### src/rtl/hazard_scoreboard_unit_pkg.sv
// Shared types and defaults for the hazard/scoreboard unit.
// Operand-select encodings match the E-stage operand mux wiring.
package hazard_pkg;

  localparam int REG_AW_DEF = 5;

  typedef enum logic [1:0] {
    FWD_M  = 2'b00,
    FWD_RF = 2'b01,
    FWD_W  = 2'b10
  } fwd_sel_e;

endpackage

### src/rtl/hazard_scoreboard_unit_if.sv
// Pipeline-side bundle for the hazard unit: stage addresses/enables in, controls out.
interface hazard_scoreboard_unit_if #(
  parameter int REG_AW = 5,
  parameter int CNT_W  = 16
);
  logic [REG_AW-1:0] raddr1D, raddr2D;
  logic              rs1_usedD, rs2_usedD, is_mcD;
  logic [REG_AW-1:0] raddr1E, raddr2E, waddrE;
  logic              reg_wrE, is_loadE, is_mcE;
  logic [REG_AW-1:0] waddrM, waddrW;
  logic              reg_wrM, reg_wrW;
  logic              mc_done;
  logic [REG_AW-1:0] mc_waddr;
  logic              br_taken;
  logic              StallF, StallD, FlushD, FlushE;
  logic [1:0]        For_A, For_B;
  logic              mc_busy;
  logic [CNT_W-1:0]  stall_cnt, flush_cnt;

  modport master (
    output raddr1D, raddr2D, rs1_usedD, rs2_usedD, is_mcD,
    output raddr1E, raddr2E, waddrE, reg_wrE, is_loadE, is_mcE,
    output waddrM, waddrW, reg_wrM, reg_wrW, mc_done, mc_waddr, br_taken,
    input  StallF, StallD, FlushD, FlushE, For_A, For_B, mc_busy,
    input  stall_cnt, flush_cnt
  );

  modport slave (
    input  raddr1D, raddr2D, rs1_usedD, rs2_usedD, is_mcD,
    input  raddr1E, raddr2E, waddrE, reg_wrE, is_loadE, is_mcE,
    input  waddrM, waddrW, reg_wrM, reg_wrW, mc_done, mc_waddr, br_taken,
    output StallF, StallD, FlushD, FlushE, For_A, For_B, mc_busy,
    output stall_cnt, flush_cnt
  );
endinterface

### src/rtl/hazard_scoreboard_unit_reg_scoreboard.sv
// Pending-write bits for registers owned by the multi-cycle unit.
// Reads are of the registered vector only; a retire is visible next cycle.
module reg_scoreboard
  import hazard_pkg::*;
#(
  parameter int REG_AW = REG_AW_DEF,
  parameter int NREGS  = 2**REG_AW
) (
  input  logic              clk,
  input  logic              rst,
  input  logic              set_en,
  input  logic [REG_AW-1:0] set_addr,
  input  logic              clr_en,
  input  logic [REG_AW-1:0] clr_addr,
  input  logic [REG_AW-1:0] raddr1,
  input  logic [REG_AW-1:0] raddr2,
  output logic              pend1,
  output logic              pend2
);

  logic [NREGS-1:0] pending;

  // Set is applied after clear so a same-register issue beats a retire.
  always_ff @(posedge clk or posedge rst) begin
    if (rst) begin
      pending <= '0;
    end else begin
      if (clr_en) pending[clr_addr] <= 1'b0;
      if (set_en && set_addr != '0) pending[set_addr] <= 1'b1;
    end
  end

  assign pend1 = pending[raddr1];
  assign pend2 = pending[raddr2];

endmodule

### src/rtl/hazard_scoreboard_unit.sv
// Hazard/forwarding control for the 5-stage core with a scoreboard for the
// variable-latency mul/div unit and saturating stall/flush counters.
module hazard_scoreboard_unit
  import hazard_pkg::*;
#(
  parameter int REG_AW = REG_AW_DEF,
  parameter int NREGS  = 2**REG_AW,
  parameter int FWD_EN = 1,
  parameter int CNT_W  = 16
) (
  input logic clk,
  input logic rst,
  hazard_scoreboard_unit_if.slave hz
);

  logic [REG_AW-1:0] ra_d [2];
  logic [REG_AW-1:0] ra_e [2];
  logic              used_d [2];
  logic              pend [2];
  logic              hz_d [2];
  logic [1:0]        fwd [2];
  logic              mc_busy, stall;
  logic [CNT_W-1:0]  stall_cnt, flush_cnt;

  assign ra_d[0]   = hz.raddr1D;
  assign ra_d[1]   = hz.raddr2D;
  assign ra_e[0]   = hz.raddr1E;
  assign ra_e[1]   = hz.raddr2E;
  assign used_d[0] = hz.rs1_usedD;
  assign used_d[1] = hz.rs2_usedD;

  reg_scoreboard #(.REG_AW(REG_AW), .NREGS(NREGS)) u_sb (
    .clk      (clk),
    .rst      (rst),
    .set_en   (hz.is_mcE && hz.reg_wrE),
    .set_addr (hz.waddrE),
    .clr_en   (hz.mc_done),
    .clr_addr (hz.mc_waddr),
    .raddr1   (hz.raddr1D),
    .raddr2   (hz.raddr2D),
    .pend1    (pend[0]),
    .pend2    (pend[1])
  );

  // Without forwarding, any in-flight producer in E/M/W blocks the reader.
  for (genvar i = 0; i < 2; i++) begin : g_src
    logic load_use, raw_any;
    assign load_use = hz.is_loadE && hz.reg_wrE && (ra_d[i] == hz.waddrE);
    assign raw_any  = (FWD_EN == 0) &&
                      ((hz.reg_wrE && ra_d[i] == hz.waddrE) ||
                       (hz.reg_wrM && ra_d[i] == hz.waddrM) ||
                       (hz.reg_wrW && ra_d[i] == hz.waddrW));
    assign hz_d[i]  = used_d[i] && (ra_d[i] != '0) && (load_use || pend[i] || raw_any);
    assign fwd[i]   = (FWD_EN == 0) ? FWD_RF :
                      (hz.reg_wrM && ra_e[i] == hz.waddrM && ra_e[i] != '0) ? FWD_M :
                      (hz.reg_wrW && ra_e[i] == hz.waddrW && ra_e[i] != '0) ? FWD_W :
                      FWD_RF;
  end

  // A taken branch kills the D instruction, so its hazards are irrelevant.
  assign stall = (hz_d[0] || hz_d[1] || (hz.is_mcD && mc_busy)) && !hz.br_taken;

  assign hz.StallF    = stall;
  assign hz.StallD    = stall;
  assign hz.FlushD    = hz.br_taken;
  assign hz.FlushE    = stall || hz.br_taken;
  assign hz.For_A     = fwd[0];
  assign hz.For_B     = fwd[1];
  assign hz.mc_busy   = mc_busy;
  assign hz.stall_cnt = stall_cnt;
  assign hz.flush_cnt = flush_cnt;

  always_ff @(posedge clk or posedge rst) begin
    if (rst) begin
      mc_busy   <= 1'b0;
      stall_cnt <= '0;
      flush_cnt <= '0;
    end else begin
      if (hz.is_mcE)       mc_busy <= 1'b1;
      else if (hz.mc_done) mc_busy <= 1'b0;
      if (stall && stall_cnt != '1)         stall_cnt <= stall_cnt + 1'b1;
      if (hz.br_taken && flush_cnt != '1)   flush_cnt <= flush_cnt + 1'b1;
    end
  end

endmodule

### src/flat_wrapper.sv
// flat-port wrapper written by rule: the top's interface ports become plain ports
module hazard_scoreboard_unit_flat import hazard_pkg::*;
#(
  parameter int REG_AW = REG_AW_DEF,
  parameter int NREGS  = 2**REG_AW,
  parameter int FWD_EN = 1,
  parameter int CNT_W  = 16
)
  (clk, rst, hz_raddr1D, hz_raddr2D, hz_rs1_usedD, hz_rs2_usedD, hz_is_mcD, hz_raddr1E, hz_raddr2E, hz_waddrE, hz_reg_wrE, hz_is_loadE, hz_is_mcE, hz_waddrM, hz_waddrW, hz_reg_wrM, hz_reg_wrW, hz_mc_done, hz_mc_waddr, hz_br_taken, hz_StallF, hz_StallD, hz_FlushD, hz_FlushE, hz_For_A, hz_For_B, hz_mc_busy, hz_stall_cnt, hz_flush_cnt);
  hazard_scoreboard_unit_if #(.REG_AW(REG_AW), .CNT_W(CNT_W)) hz_i ();
  input logic clk;
  input logic rst;
  input wire logic [$bits(hz_i.raddr1D)-1:0] hz_raddr1D;
  input wire logic [$bits(hz_i.raddr2D)-1:0] hz_raddr2D;
  input wire logic [$bits(hz_i.rs1_usedD)-1:0] hz_rs1_usedD;
  input wire logic [$bits(hz_i.rs2_usedD)-1:0] hz_rs2_usedD;
  input wire logic [$bits(hz_i.is_mcD)-1:0] hz_is_mcD;
  input wire logic [$bits(hz_i.raddr1E)-1:0] hz_raddr1E;
  input wire logic [$bits(hz_i.raddr2E)-1:0] hz_raddr2E;
  input wire logic [$bits(hz_i.waddrE)-1:0] hz_waddrE;
  input wire logic [$bits(hz_i.reg_wrE)-1:0] hz_reg_wrE;
  input wire logic [$bits(hz_i.is_loadE)-1:0] hz_is_loadE;
  input wire logic [$bits(hz_i.is_mcE)-1:0] hz_is_mcE;
  input wire logic [$bits(hz_i.waddrM)-1:0] hz_waddrM;
  input wire logic [$bits(hz_i.waddrW)-1:0] hz_waddrW;
  input wire logic [$bits(hz_i.reg_wrM)-1:0] hz_reg_wrM;
  input wire logic [$bits(hz_i.reg_wrW)-1:0] hz_reg_wrW;
  input wire logic [$bits(hz_i.mc_done)-1:0] hz_mc_done;
  input wire logic [$bits(hz_i.mc_waddr)-1:0] hz_mc_waddr;
  input wire logic [$bits(hz_i.br_taken)-1:0] hz_br_taken;
  output wire logic [$bits(hz_i.StallF)-1:0] hz_StallF;
  output wire logic [$bits(hz_i.StallD)-1:0] hz_StallD;
  output wire logic [$bits(hz_i.FlushD)-1:0] hz_FlushD;
  output wire logic [$bits(hz_i.FlushE)-1:0] hz_FlushE;
  output wire logic [$bits(hz_i.For_A)-1:0] hz_For_A;
  output wire logic [$bits(hz_i.For_B)-1:0] hz_For_B;
  output wire logic [$bits(hz_i.mc_busy)-1:0] hz_mc_busy;
  output wire logic [$bits(hz_i.stall_cnt)-1:0] hz_stall_cnt;
  output wire logic [$bits(hz_i.flush_cnt)-1:0] hz_flush_cnt;
  assign hz_i.raddr1D = hz_raddr1D;
  assign hz_i.raddr2D = hz_raddr2D;
  assign hz_i.rs1_usedD = hz_rs1_usedD;
  assign hz_i.rs2_usedD = hz_rs2_usedD;
  assign hz_i.is_mcD = hz_is_mcD;
  assign hz_i.raddr1E = hz_raddr1E;
  assign hz_i.raddr2E = hz_raddr2E;
  assign hz_i.waddrE = hz_waddrE;
  assign hz_i.reg_wrE = hz_reg_wrE;
  assign hz_i.is_loadE = hz_is_loadE;
  assign hz_i.is_mcE = hz_is_mcE;
  assign hz_i.waddrM = hz_waddrM;
  assign hz_i.waddrW = hz_waddrW;
  assign hz_i.reg_wrM = hz_reg_wrM;
  assign hz_i.reg_wrW = hz_reg_wrW;
  assign hz_i.mc_done = hz_mc_done;
  assign hz_i.mc_waddr = hz_mc_waddr;
  assign hz_i.br_taken = hz_br_taken;
  assign hz_StallF = hz_i.StallF;
  assign hz_StallD = hz_i.StallD;
  assign hz_FlushD = hz_i.FlushD;
  assign hz_FlushE = hz_i.FlushE;
  assign hz_For_A = hz_i.For_A;
  assign hz_For_B = hz_i.For_B;
  assign hz_mc_busy = hz_i.mc_busy;
  assign hz_stall_cnt = hz_i.stall_cnt;
  assign hz_flush_cnt = hz_i.flush_cnt;
  hazard_scoreboard_unit #(.REG_AW(REG_AW), .NREGS(NREGS), .FWD_EN(FWD_EN), .CNT_W(CNT_W)) u_core (.clk(clk), .rst(rst), .hz(hz_i));
endmodule
### config.mk
export PLATFORM = asap7
export DESIGN_NAME = hazard_scoreboard_unit_flat
export DESIGN_NICKNAME = d
export VERILOG_FILES = /design/src/rtl/hazard_scoreboard_unit_pkg.sv /design/src/rtl/hazard_scoreboard_unit_if.sv /design/src/rtl/hazard_scoreboard_unit_reg_scoreboard.sv /design/src/rtl/hazard_scoreboard_unit.sv /design/src/flat_wrapper.sv
export SDC_FILE = /design/constraint.sdc
export NUM_CORES = 1
export LEC_CHECK = 0
export BUFFER_PORTS_ARGS = -buffer_cell BUFx4_ASAP7_75t_R
export CAP_MARGIN = 15
export CORE_ASPECT_RATIO = 0.6
export CORE_MARGIN = 2.5
export CORE_UTILIZATION = 55
export CORNER = BC
export DETAILED_ROUTE_END_ITERATION = 7
export PLACE_DENSITY = 0.8
export SLEW_MARGIN = 20
export SYNTH_ARGS = -nofsm -noshare
export SYNTH_HDL_FRONTEND = slang
export SYNTH_HIERARCHICAL = 1
export SYNTH_MINIMUM_KEEP_SIZE = 0
export SYNTH_SLANG_ARGS = --single-unit
### constraint.sdc
# times in ps, capacitances in fF
create_clock -name clk -period 470 [get_ports clk]
set_input_delay 70.5 -clock clk [delete_from_list [all_inputs] [get_ports clk]]
set_output_delay 70.5 -clock clk [all_outputs]
set_load 2 [all_outputs]
---- Word level (Yosys, flattened, before mapping) ----
Cells that the tools add are included.
word-level totals
  output and inout bits ................... 41
  register bits after elaboration ......... 65
  logic and storage cells ................. 74
  input port bits ......................... 52
cells by class
  eq/ne operators ......................... 8
  reduce and logical (&&, ||, !) cells .... 35
  bitwise gates (word level) .............. 3
  $add $sub $neg .......................... 2
  mux-type cells .......................... 16
  order comparisons ....................... 6
operators by type and width
  operator                 count
  $mux W32                 2
  $add A16 B1 Y16 const B  2
  $and A32 B32 Y32         1
  $ne A16 B16 Y1 const B   2
  $not A32 Y32             1
  $or A32 B32 Y32          1
  $eq A5 B5 Y1             6
  $reduce_bool A5 Y1       5
  $lt A5 B6 Y1 const B     4
  $logic_and A1 B1 Y1      23
  $bmux W1 S5              2
  $demux W1 S5             2
  $ge A5 B1 Y1 const B     2
  $mux W2                  4
  $mux W1                  6
  $logic_or A1 B1 Y1       5
  $reduce_bool A2 Y1       1
  $logic_not A1 Y1         1

---- Longest topological paths before layout ----
Gate-level depths: netlist (run 1).
  word-level depth ........................ 9
  depth in mapped cells ................... 13
  mapped depth without buffers ............ 10

---- Cells and area by module ----
Netlist (run 1), hierarchy kept.
by module, submodules not included
  module                  area an instance (µm²)  instances  cells each  sequential area each (µm²)
  reg_scoreboard          32.849                  1          264         12.131
  hazard_scoreboard_unit  32.018                  1          220         12.510

---- Worst setup path after synthesis (run 1) ----
Ideal clock, no wire load.
  kind .................................... input -> output
  start point ............................. in hz_raddr1D[1]
  end point ............................... out hz_StallF
  slack ................................... 97.5 ps
  required time ........................... 399.5 ps
  buffers on the path ..................... 4
  arrival time ............................ 302.0 ps
  stages .................................. 12
  cell sequence ........................... BUFx6f > NAND2x1 > OA211x2 > OR3x1 > AO33x2 > OR3x1 > AO21x1 > AO32x1 > OA21x2 > BUFx2 > BUFx3 > BUFx2
RTL lines
  item             RTL line            source
  start, declared  flat_wrapper.sv:13  input wire logic [$bits(hz_i.raddr1D)-1:0] hz_raddr1D;
  end, declared    flat_wrapper.sv:31  output wire logic [$bits(hz_i.StallF)-1:0] hz_StallF;

==> results of run 1 <==
layout make-up:
type | instances | area, sq um | area share (%)
Tie cell | 65 | 2.843 | 3.602
Clock buffer | 13 | 1.531 | 1.940
Multi-Input combinational cell | 322 | 35.18 | 44.58
Timing Repair Buffer | 92 | 9.390 | 11.90
Clock inverter | 3 | 0.2624 | 0.3325
Sequential cell | 65 | 24.64 | 31.22
Inverter | 76 | 3.324 | 4.212
Tap cell | 60 | 1.750 | 2.217
metrics by stage:
stage	worst slack, ps	instance area, sq um	total power [uW]	util [%]
after floorplan	97.46	67.62	586.9	-
after global placement	78.18	77.13	700.3	68.35
after detailed placement	75.39	77.13	706.3	68.35
after CTS	75.25	78.92	867.0	69.94
after global routing	67.46	78.92	892.3	69.94
final	68.93	78.92	864.6	69.94
cells in the mapped netlist (11+ instances only):
library cell / n / area share (%)
AND3x1: 23 / 3.1
DFFASRHQNx1: 65 / 38
XNOR2x1: 11 / 3.0
INVx1: 76 / 5.1
BUFx2: 14 / 1.6
OR3x1: 38 / 5.1
AND4x1: 17 / 2.7
NAND2x1: 36 / 4.9
OA211x2: 34 / 6.1
XNOR2x2: 40 / 9.9
AO21x1: 34 / 4.6
OAI21x1: 29 / 5.2
AOI21x1: 14 / 2.5
per-layer routing:
layer  routed length, um  share of wire, %  track usage, %
M7                     0                 0               0
M2                   613                37           18.65
M4                   303                18           4.758
M3                   667                40           12.24
M6                     0                 0               0
M5                    93               5.5           2.781
logic make-up after synthesis:
family	count (synthesis)	share of synthesized area, %
other	2	0.1349
AO/OA/AOI/OAI	117	19.53
XOR/XNOR	51	12.86
flip-flops	65	37.99
AND/OR/NAND/NOR	154	21.85
buffers and inverters	95	7.642
flip-flops by register name (all words and copies together) (netlist names):
signal,count
u_core/u_sb/pending,32
u_core/hz.flush_cnt,16
u_core/hz.stall_cnt,16
u_core/hz.mc_busy,1
how the worst min path moves through the flow:
stage	to	slack [ps]
floorplan	u_core/u_sb/pending[0]$_DFF_PP0_	36
global placement	u_core/u_sb/pending[0]$_DFF_PP0_	38
detailed placement	u_core/u_sb/pending[0]$_DFF_PP0_	40
CTS	u_core/hz.mc_busy$_DFFE_PP0P_	39
global route	u_core/hz.mc_busy$_DFFE_PP0P_	38
finish	u_core/hz.mc_busy$_DFFE_PP0P_	40
power groups by stage:
stage	clock [uW]	sequential [uW]	combinational, uW
6_report	163	348	353
5_1_grt	171	352	370
4_1_cts	165	347	355
3_5_place_dp	0	352	354
3_3_place_gp	0	351	350
2_1_floorplan	0	339	248
layout by cell type, fill, tap and decap left out, types with 14 or more instances in the layout:
master / instances
OR3x1: 38
INVx1: 76
XNOR2x2: 40
DFFASRHQNx1: 65
AND3x1: 23
AOI21x1: 14
BUFx4: 101
AND4x1: 17
AO21x1: 34
OA211x2: 34
OAI21x1: 29
NAND2x1: 36
TIEHIx1: 65
==> flow_summary_export.csv, run 1 <==
group,metric,value,unit
route,vias_per_cell,7.583,
place,dp_hpwl,1.360,mm
synthesis,synth_cell_types,28,
global_routing,grt_max_degree,35,
cts,cts_setup_buffers,0,
timing,setup_viol_count_final,0,
die,core_area,112.8,sq um
critical_path,cp.required,400,ps
critical_path,crit_start,"hz_raddr1D[1]",
synthesis,synth-seq-cells,65,
cts,clock_path_buffers,2,
timing,rsz0062_at_grt,"no",
cts,insertion_delay,47,ps
critical_path,worstSetupPathType,"in -> out",
timing,drv_slew,0,
critical_path,critPathLaunchType,"input port",
critical_path,cpPeakStageDelay,36,ps
power_and_ir_drop,power_frac_comb,40.9,%
critical_path,cp.depth,10,
critical_path,reg2reg_slack,169,ps
timing,fin_setup_tns,0,ps
layout,diodes,0,
place,gp_congestion,0.5767,
cts,clock-sinks,65,
power_and_ir_drop,p_switching,307.3,uW
place,io_buffers,92,
critical_path,regToRegStartpoint,"u_core/u_sb/pending[6]$_DFF_PP0_",
layout,n_fill_cell,611,
global_routing,grt_pass1_vias,4543,
critical_path,path_buf_inv,2,
die,ioPinCount,93,
route,first_pass_iters,4,
critical_path,r2r_end,"u_core/hz.stall_cnt[10]$_DFFE_PP0P_",
layout,drive_above_1_share,31.76,%
route,routed_wl,1.677,mm
place,place_inst,680,
layout,fin_cells,696,
layout,layout.nets,683,
power_and_ir_drop,power.share.clock,18.9,%
timing,worst_pin_slew,214.3,ps
die,rows,30,
route,vias,5278,
route,drcViolationCount,0,
die,initial_core_util,57.48,%
critical_path,crit_end,"hz_StallD",
timing,slew_headroom,33.02,%
critical_path,worstRegToRegCells,10,
cts,cts-hold-fix-buffers,0,
power_and_ir_drop,seq_power_share,40.2,%
global_routing,overflow,0,
global_routing,grt_pass1_wl,2.517,mm
global_routing,track_usage,7.752,%
power_and_ir_drop,peakVddDrop,2.754,mV
min_path,hp-start,"hz_is_mcE",
cts,cts_made_buffers,9,
run_status,status,"finished, final reports clean",
synthesis,synth-seq-area-share,37.99,%
min_path,hold_depth,2,
critical_path,arrival,331,ps
timing,fmax,2493,MHz
synthesis,synthArstFlopShare,100.0,%
timing,fin_skew,3.128,ps
critical_path,cp_slowest_cell,"OA21x2",
die,die_w,19.02,um
critical_path,path_max_fanout,34,
route,drtIter0Drc,161,
synthesis,yosysWarnings,34,
timing,hold_viol,0,
cts,cts_resized,0,
critical_path,cpLargestDelayFamily,"compound AO/OA/AOI/OAI gates",
synthesis,synthCells,484,
critical_path,path_cells,"BUFx4 > NAND2x1 > OA211x2 > OR3x1 > AO33x2 > OR3x1 > AO21x1 > AO32x1 > OA21x2 > BUFx4",
power_and_ir_drop,power_density,10960,nW/um^2
route,ant_nets,0,
timing,holdWs,39.67,ps
min_path,hp-class,"in -> reg",
route,wl_per_cell,2.409,um
cts,cts_root_buf,"BUFx4",
layout,synthToLayoutAreaGrowth,21.67,%
timing,post-route-period-util,85.33,%
critical_path,cp-end-kind,"output port",
die,dieArea,255.1,sq um
die,fp.dieH,13.41,um
power_and_ir_drop,p_leak,0.04456,uW
cts,cts_tree,"done",
cts,ctsHtreeMaxLevel,3,
timing,period_minus_slack,401.1,ps
synthesis,syn_area_per_cell,0.1340,sq um
synthesis,ys.flop_type,"DFFASRHQNx1",
power_and_ir_drop,switching_share,35.54,%
synthesis,syn_area,64.87,sq um
cts,clkTransAtPathRegs,16,ps
job,cap_violations,0,
power_and_ir_drop,intPower,557.3,uW
Power figures use the tool's default switching activity.
==> run 2: changes to the inputs <==
--- a/config.mk
+++ b/config.mk
@@ -6,7 +6,6 @@
 export NUM_CORES = 1
 export LEC_CHECK = 0
 export BUFFER_PORTS_ARGS = -buffer_cell BUFx4_ASAP7_75t_R
-export CAP_MARGIN = 15
 export CORE_ASPECT_RATIO = 0.6
 export CORE_MARGIN = 2.5
 export CORE_UTILIZATION = 55
@@ -16,6 +15,4 @@
 export SLEW_MARGIN = 20
 export SYNTH_ARGS = -nofsm -noshare
 export SYNTH_HDL_FRONTEND = slang
-export SYNTH_HIERARCHICAL = 1
-export SYNTH_MINIMUM_KEEP_SIZE = 0
 export SYNTH_SLANG_ARGS = --single-unit
==> run 2 against run 1 <==
  * Combinational power about the same
  * Setup slack worse by 2.1 ps
  * Fmax down 0.52%
  * Clock power down 8%
  * Non-clock buffer count up 1
  * Via count up 1.8%
  * Sequential power down 2%
  * Flip-flop and latch count unchanged
  * First-iteration DRC count up 3.7%
  * Critical endpoint is now hz_FlushE
==> flow_summary_export.csv, run 2 <==
group,metric,value,unit
run_status,status,"finished, final reports clean",
power_and_ir_drop,p_leak,0.04450,uW
layout,largest-register,"u_core.u_sb.pending",
power_and_ir_drop,power,846.0,uW
synthesis,ys.flop_type,"DFFASRHQNx1",
die,fp.dieH,13.58,um
timing,drv_slew,0,
timing,post-route-period-util,85.78,%
min_path,hold_end,"u_core.hz.mc_busy$_DFFE_PP0P_",
job,cap_violations,0,
power_and_ir_drop,peakVddDrop,2.722,mV
synthesis,synth-seq-area-share,36.53,%
layout,largest_register_ffs,32,
synthesis,ys_top_cells_by_count,"87 x INVx1, 65 x DFFASRHQNx1, 39 x NAND2x1",
layout,reg.largest.list,"u_core.u_sb.pending: 32 flops, u_core.hz.flush_cnt: 16 flops, u_core.hz.stall_cnt: 16 flops",
layout,layout.nets,697,
synthesis,synth.most_common_cell,"INVx1",
layout,drive_above_1_share,33.02,%
critical_path,cp-end-kind,"output port",
timing,fmax,2480,MHz
cts,cts_tree,"done",
timing,slew_headroom,25.73,%
die,dieArea,262.0,sq um
layout,mostFrequentLayoutCell,"BUFx4",
layout,synthToLayoutAreaGrowth,18.85,%
synthesis,syn_area_per_cell,0.1341,sq um
global_routing,track_usage,7.645,%
route,vias_per_cell,7.565,
critical_path,worstSetupPathType,"in -> out",
cts,cts_root_buf,"BUFx4",
power_and_ir_drop,seq_power_share,40.3,%
layout,layout_common_cells,"101 x BUFx4, 86 x INVx1, 65 x DFFASRHQNx1, 65 x TIEHIx1, 39 x NAND2x1",
cts,clock_path_buffers,2,
synthesis,yosysTopAreaCellShare,36.53,%
min_path,hp-class,"in -> reg",
route,wl_per_cell,2.362,um
die,die_w,19.30,um
die,ioPinCount,93,
synthesis,synth_area_leader_cell,"DFFASRHQNx1",
timing,setup_viol_count_final,0,
global_routing,grt_pass1_vias,4729,
synthesis,synthArstFlopShare,100.0,%
route,routed_wl,1.677,mm
critical_path,cp.required,400,ps
layout,fin_cells,710,
synthesis,synth_cell_types,38,
route,ant_nets,0,
critical_path,worstRegToRegCells,9,
power_and_ir_drop,power_density,10550,nW/um^2
critical_path,path_max_fanout,23,
timing,fin_setup_tns,0,ps
place,dp_hpwl,1.350,mm
place,place_inst,696,
route,first_pass_iters,3,
power_and_ir_drop,switching_share,35.42,%
global_routing,grt_pass1_wl,2.547,mm
timing,fin_skew,3.404,ps
min_path,hold_depth,2,
power_and_ir_drop,p_switching,299.7,uW
cts,insertion_delay,47,ps
place,io_buffers,92,
synthesis,synth-seq-cells,65,
route,vias,5371,
cts,clock-sinks,65,
timing,worst_pin_slew,237.7,ps
power_and_ir_drop,power_frac_comb,41.9,%
layout,diodes,0,
place,gp_congestion,0.5962,
route,drcViolationCount,0,
synthesis,yosysWarnings,1,
timing,rsz0062_at_grt,"no",
critical_path,regToRegStartpoint,"u_core.u_sb.pending[25]$_DFF_PP0_",
power_and_ir_drop,intPower,546.3,uW
cts,cts_setup_buffers,0,
synthesis,synthTopCellsByArea,"DFFASRHQNx1 37%, XNOR2x2 7.8%, OA211x2 5.9%, INVx1 5.6%, NAND2x1 5.1%",
cts,ctsHtreeMaxLevel,3,
cts,cts_made_buffers,9,
critical_path,r2r_end,"u_core.hz.stall_cnt[7]$_DFFE_PP0P_",
cts,cts_resized,0,
power_and_ir_drop,power.share.clock,17.8,%
die,initial_core_util,56.52,%
timing,hold_viol,0,
cts,clkTransAtPathRegs,16,ps
cts,cts-hold-fix-buffers,0,
critical_path,reg2reg_slack,173,ps
global_routing,overflow,0,
die,core_area,119.3,sq um
die,rows,31,
layout,n_fill_cell,635,
synthesis,syn_area,67.45,sq um
timing,period_minus_slack,403.2,ps
critical_path,arrival,333,ps
synthesis,synthCells,503,
global_routing,grt_max_degree,66,
critical_path,critPathLaunchType,"input port",
min_path,hp-start,"hz_mc_done",
route,drtIter0Drc,167,
[run 2: layout make-up]
type / instances / area, sq um / share of cell area (%)
clock inverter: 2 / 0.1604 / 0.2001
inverter: 87 / 3.820 / 4.765
multi-input combinational: 324 / 35.97 / 44.87
sequential: 65 / 24.64 / 30.74
tap: 62 / 1.808 / 2.255
clock buffer: 12 / 1.443 / 1.801
tie: 65 / 2.843 / 3.547
timing repair buffer: 93 / 9.477 / 11.82
[run 2: worst max path at each step]
stage | slack (ps) | from | endpoint
6_report | 67 | hz_raddr1D[0] | hz_FlushE
5_1_grt | 61 | hz_raddr1D[0] | hz_FlushE
4_1_cts | 71 | hz_raddr1D[0] | hz_FlushE
3_5_place_dp | 71 | hz_raddr1D[0] | hz_FlushE
3_3_place_gp | 75 | hz_raddr1D[0] | hz_FlushE
2_1_floorplan | 116 | hz_raddr2D[0] | hz_StallF
[run 2: routing by layer]
layer  part of all wire [%]  track usage (%)  vias up  wire length [um]
M1                        -                -     1940                 -
M2                       35            17.55     2872               587
M3                       42            13.57      479               712
M4                       17            3.762       78               279
M5                      5.8            2.762        2                97
M6                        0                0        0                 0
M7                        0                0        -                 0
[run 2: worst max-delay path: stages]
cell and delay [ps]:
BUFx4 27, INVx1 16, OA211x2 31, OA211x2 22, AO21x1 17, OR4x2 31, AO32x1 47, OR2x4 38
BUFx4 20
[run 2: power by group through the flow]
stage	logic, uW	clock network, uW	registers, uW
after floorplan	257	0	337
after global placement	351	0	344
after detailed placement	355	0	346
after CTS	356	152	341
after global routing	371	160	345
final	354	150	341
[run 2: through the flow]
step	hold WS, ps	instance area [sq um]	utilization (%)	setup WS (ps)
6_report	35.41	80.16	67.18	66.84
3_3_place_gp	36.93	78.56	65.84	75.32
5_1_grt	33.00	80.16	67.18	60.94
2_1_floorplan	35.71	70.25	-	115.6
4_1_cts	33.77	80.16	67.18	70.65
3_5_place_dp	38.61	78.56	65.84	70.83
[run 2: logic make-up after synthesis]
family | after synthesis | share of synthesized area, %
xor+xnor | 43 | 10.38
flops | 65 | 36.53
compound gates | 137 | 22.50
other cells | 1 | 0.06485
buf+inv | 113 | 10.07
simple gates | 144 | 20.45
==> run 3: changes to the inputs <==
--- a/config.mk
+++ b/config.mk
@@ -11,7 +11,9 @@
 export CORE_UTILIZATION = 55
 export CORNER = BC
 export DETAILED_ROUTE_END_ITERATION = 7
+export GPL_ROUTABILITY_DRIVEN = 1
 export PLACE_DENSITY = 0.8
+export REMOVE_ABC_BUFFERS = 1
 export SLEW_MARGIN = 20
 export SYNTH_ARGS = -nofsm -noshare
 export SYNTH_HDL_FRONTEND = slang
==> run 3 against run 2 <==
  * Global-route usage grew 0.20 points
  * Wire length up 2.0%
  * Clock skew shrank 0.70 ps
  * Register-to-register slack improved by 8 ps
  * Critical endpoint unchanged
==> flow_summary_export.csv, run 3 (same netlist as run 2, synthesis figures left out) <==
group,metric,value,unit
run_status,status,"finished, final reports clean",
global_routing,grt_max_degree,66,
critical_path,r2r_end,"u_core.hz.stall_cnt[3]$_DFFE_PP0P_",
timing,hold_viol,0,
layout,reg.largest.list,"u_core.u_sb.pending: 32 flops, u_core.hz.flush_cnt: 16 flops, u_core.hz.stall_cnt: 16 flops",
layout,n_fill_cell,665,
timing,setup_viol_count_final,0,
min_path,hold_end,"u_core.hz.mc_busy$_DFFE_PP0P_",
timing,drv_slew,0,
route,vias,5366,
die,dieArea,262.0,sq um
route,wl_per_cell,2.406,um
layout,largest_register_ffs,32,
route,first_pass_iters,3,
route,drtIter0Drc,114,
timing,slew_headroom,25.27,%
timing,fin_skew,2.703,ps
cts,cts-hold-fix-buffers,0,
cts,insertion_delay,46,ps
cts,cts_root_buf,"BUFx4",
timing,worst_pin_slew,239.1,ps
die,initial_core_util,56.52,%
route,vias_per_cell,7.547,
layout,synthToLayoutAreaGrowth,18.87,%
place,dp_hpwl,1.383,mm
global_routing,grt_pass1_wl,2.608,mm
layout,multi_input_area,35.97,sq um
die,die_w,19.30,um
timing,fmax,2615,MHz
critical_path,worstRegToRegCells,8,
die,rows,31,
timing,fin_setup_tns,0,ps
critical_path,cp.required,400,ps
layout,seq_area,24.64,sq um
die,fp.dieH,13.58,um
place,io_buffers,92,
cts,clkTransAtPathRegs,15,ps
cts,cts_resized,0,
global_routing,track_usage,7.844,%
cts,clock-sinks,65,
critical_path,cp-end-kind,"output port",
global_routing,overflow,0,
cts,cts_tree,"done",
cts,clock_path_buffers,2,
min_path,hp-class,"in -> reg",
global_routing,grt_pass1_vias,4850,
layout,largest-register,"u_core.u_sb.pending",
power_and_ir_drop,power_density,10560,nW/um^2
layout,layout_common_cells,"101 x BUFx4, 86 x INVx1, 65 x DFFASRHQNx1, 65 x TIEHIx1, 39 x NAND2x1",
min_path,hp-start,"hz_mc_done",
critical_path,reg2reg_slack,180,ps
cts,ctsHtreeMaxLevel,3,
die,core_area,119.3,sq um
route,routed_wl,1.711,mm
power_and_ir_drop,peakVddDrop,2.637,mV
route,ant_nets,0,
critical_path,path_max_fanout,23,
job,cap_violations,0,
power_and_ir_drop,p_leak,0.04449,uW
min_path,hold_depth,2,
critical_path,arrival,312,ps
layout,drive_above_1_share,33.13,%
layout,mostFrequentLayoutCell,"BUFx4",
die,ioPinCount,93,
place,gp_congestion,0.5890,
critical_path,regToRegStartpoint,"u_core.hz.stall_cnt[3]$_DFFE_PP0P_",
layout,layout.nets,697,
cts,cts_made_buffers,9,
layout,diodes,0,
timing,period_minus_slack,382.4,ps
critical_path,critPathLaunchType,"input port",
cts,cts_setup_buffers,0,
power_and_ir_drop,power,846.8,uW
route,drcViolationCount,0,
timing,rsz0062_at_grt,"no",
critical_path,worstSetupPathType,"in -> out",
timing,post-route-period-util,81.35,%
==> run 3: cell types whose count changed in the layout (fill, tap and decap cells not counted), sizes merged <==
cell | before | now
BUF | 105 | 106
==> run 3: through the flow <==
| stage | area, sq um | setup WS (ps) | hold slack (ps) | utilization (%) | cells |
|---|---|---|---|---|---|
| after floorplan | 67.26 | 128.9 | 35.71 | - | 541 |
| after global placement | 78.56 | 95.92 | 37.49 | 65.84 | 696 |
| after detailed placement | 78.56 | 90.01 | 37.59 | 65.84 | 696 |
| after CTS | 80.18 | 89.80 | 34.07 | 67.19 | 711 |
| after global routing | 80.18 | 83.79 | 33.60 | 67.19 | 711 |
| final | 80.18 | 87.64 | 35.24 | 67.19 | 711 |
==> run 3: area by class of cell <==
cell class | instances | share of cell area [%]
Multi-Input combinational cell | 324 | 44.86
Sequential cell | 65 | 30.73
Timing Repair Buffer | 93 | 11.82
Inverter | 87 | 4.765
Tie cell | 65 | 3.546
Tap cell | 62 | 2.255
Clock buffer | 13 | 1.837
Clock inverter | 2 | 0.1819
==> run 3: critical path, stage by stage <==
cell     delay (ps)
BUFx4            27
INVx1            18
OA211x2          31
OA211x2          22
AO21x1           16
OR4x2            30
AO32x1           37
OR2x4            32
BUFx4            20
==> run 3: power by group <==
group,switching [uW],total (uW),internal [uW]
logic,162,355,193
registers,65.5,342,276
clock network,73.0,150,76.8
total,300,847,547
==> run 3: per-layer routing <==
layer	global-route usage, %	up-vias	wire length (um)
M4	3.207	85	241
M2	18.17	2898	609
M3	14.15	446	755
M6	0	0	0
M7	0	-	0
M5	3.013	0	105
M1	-	1937	-
==> run 3: how the worst max path moves through the flow <==
stage	startpoint	to	slack, ps
after floorplan	hz_raddr1D[0]	hz_StallD	129
after global placement	hz_raddr1D[0]	hz_FlushE	96
after detailed placement	hz_raddr1D[0]	hz_FlushE	90
after CTS	hz_raddr1D[0]	hz_FlushE	90
after global routing	hz_raddr1D[0]	hz_StallD	84
final	hz_raddr1D[0]	hz_FlushE	88
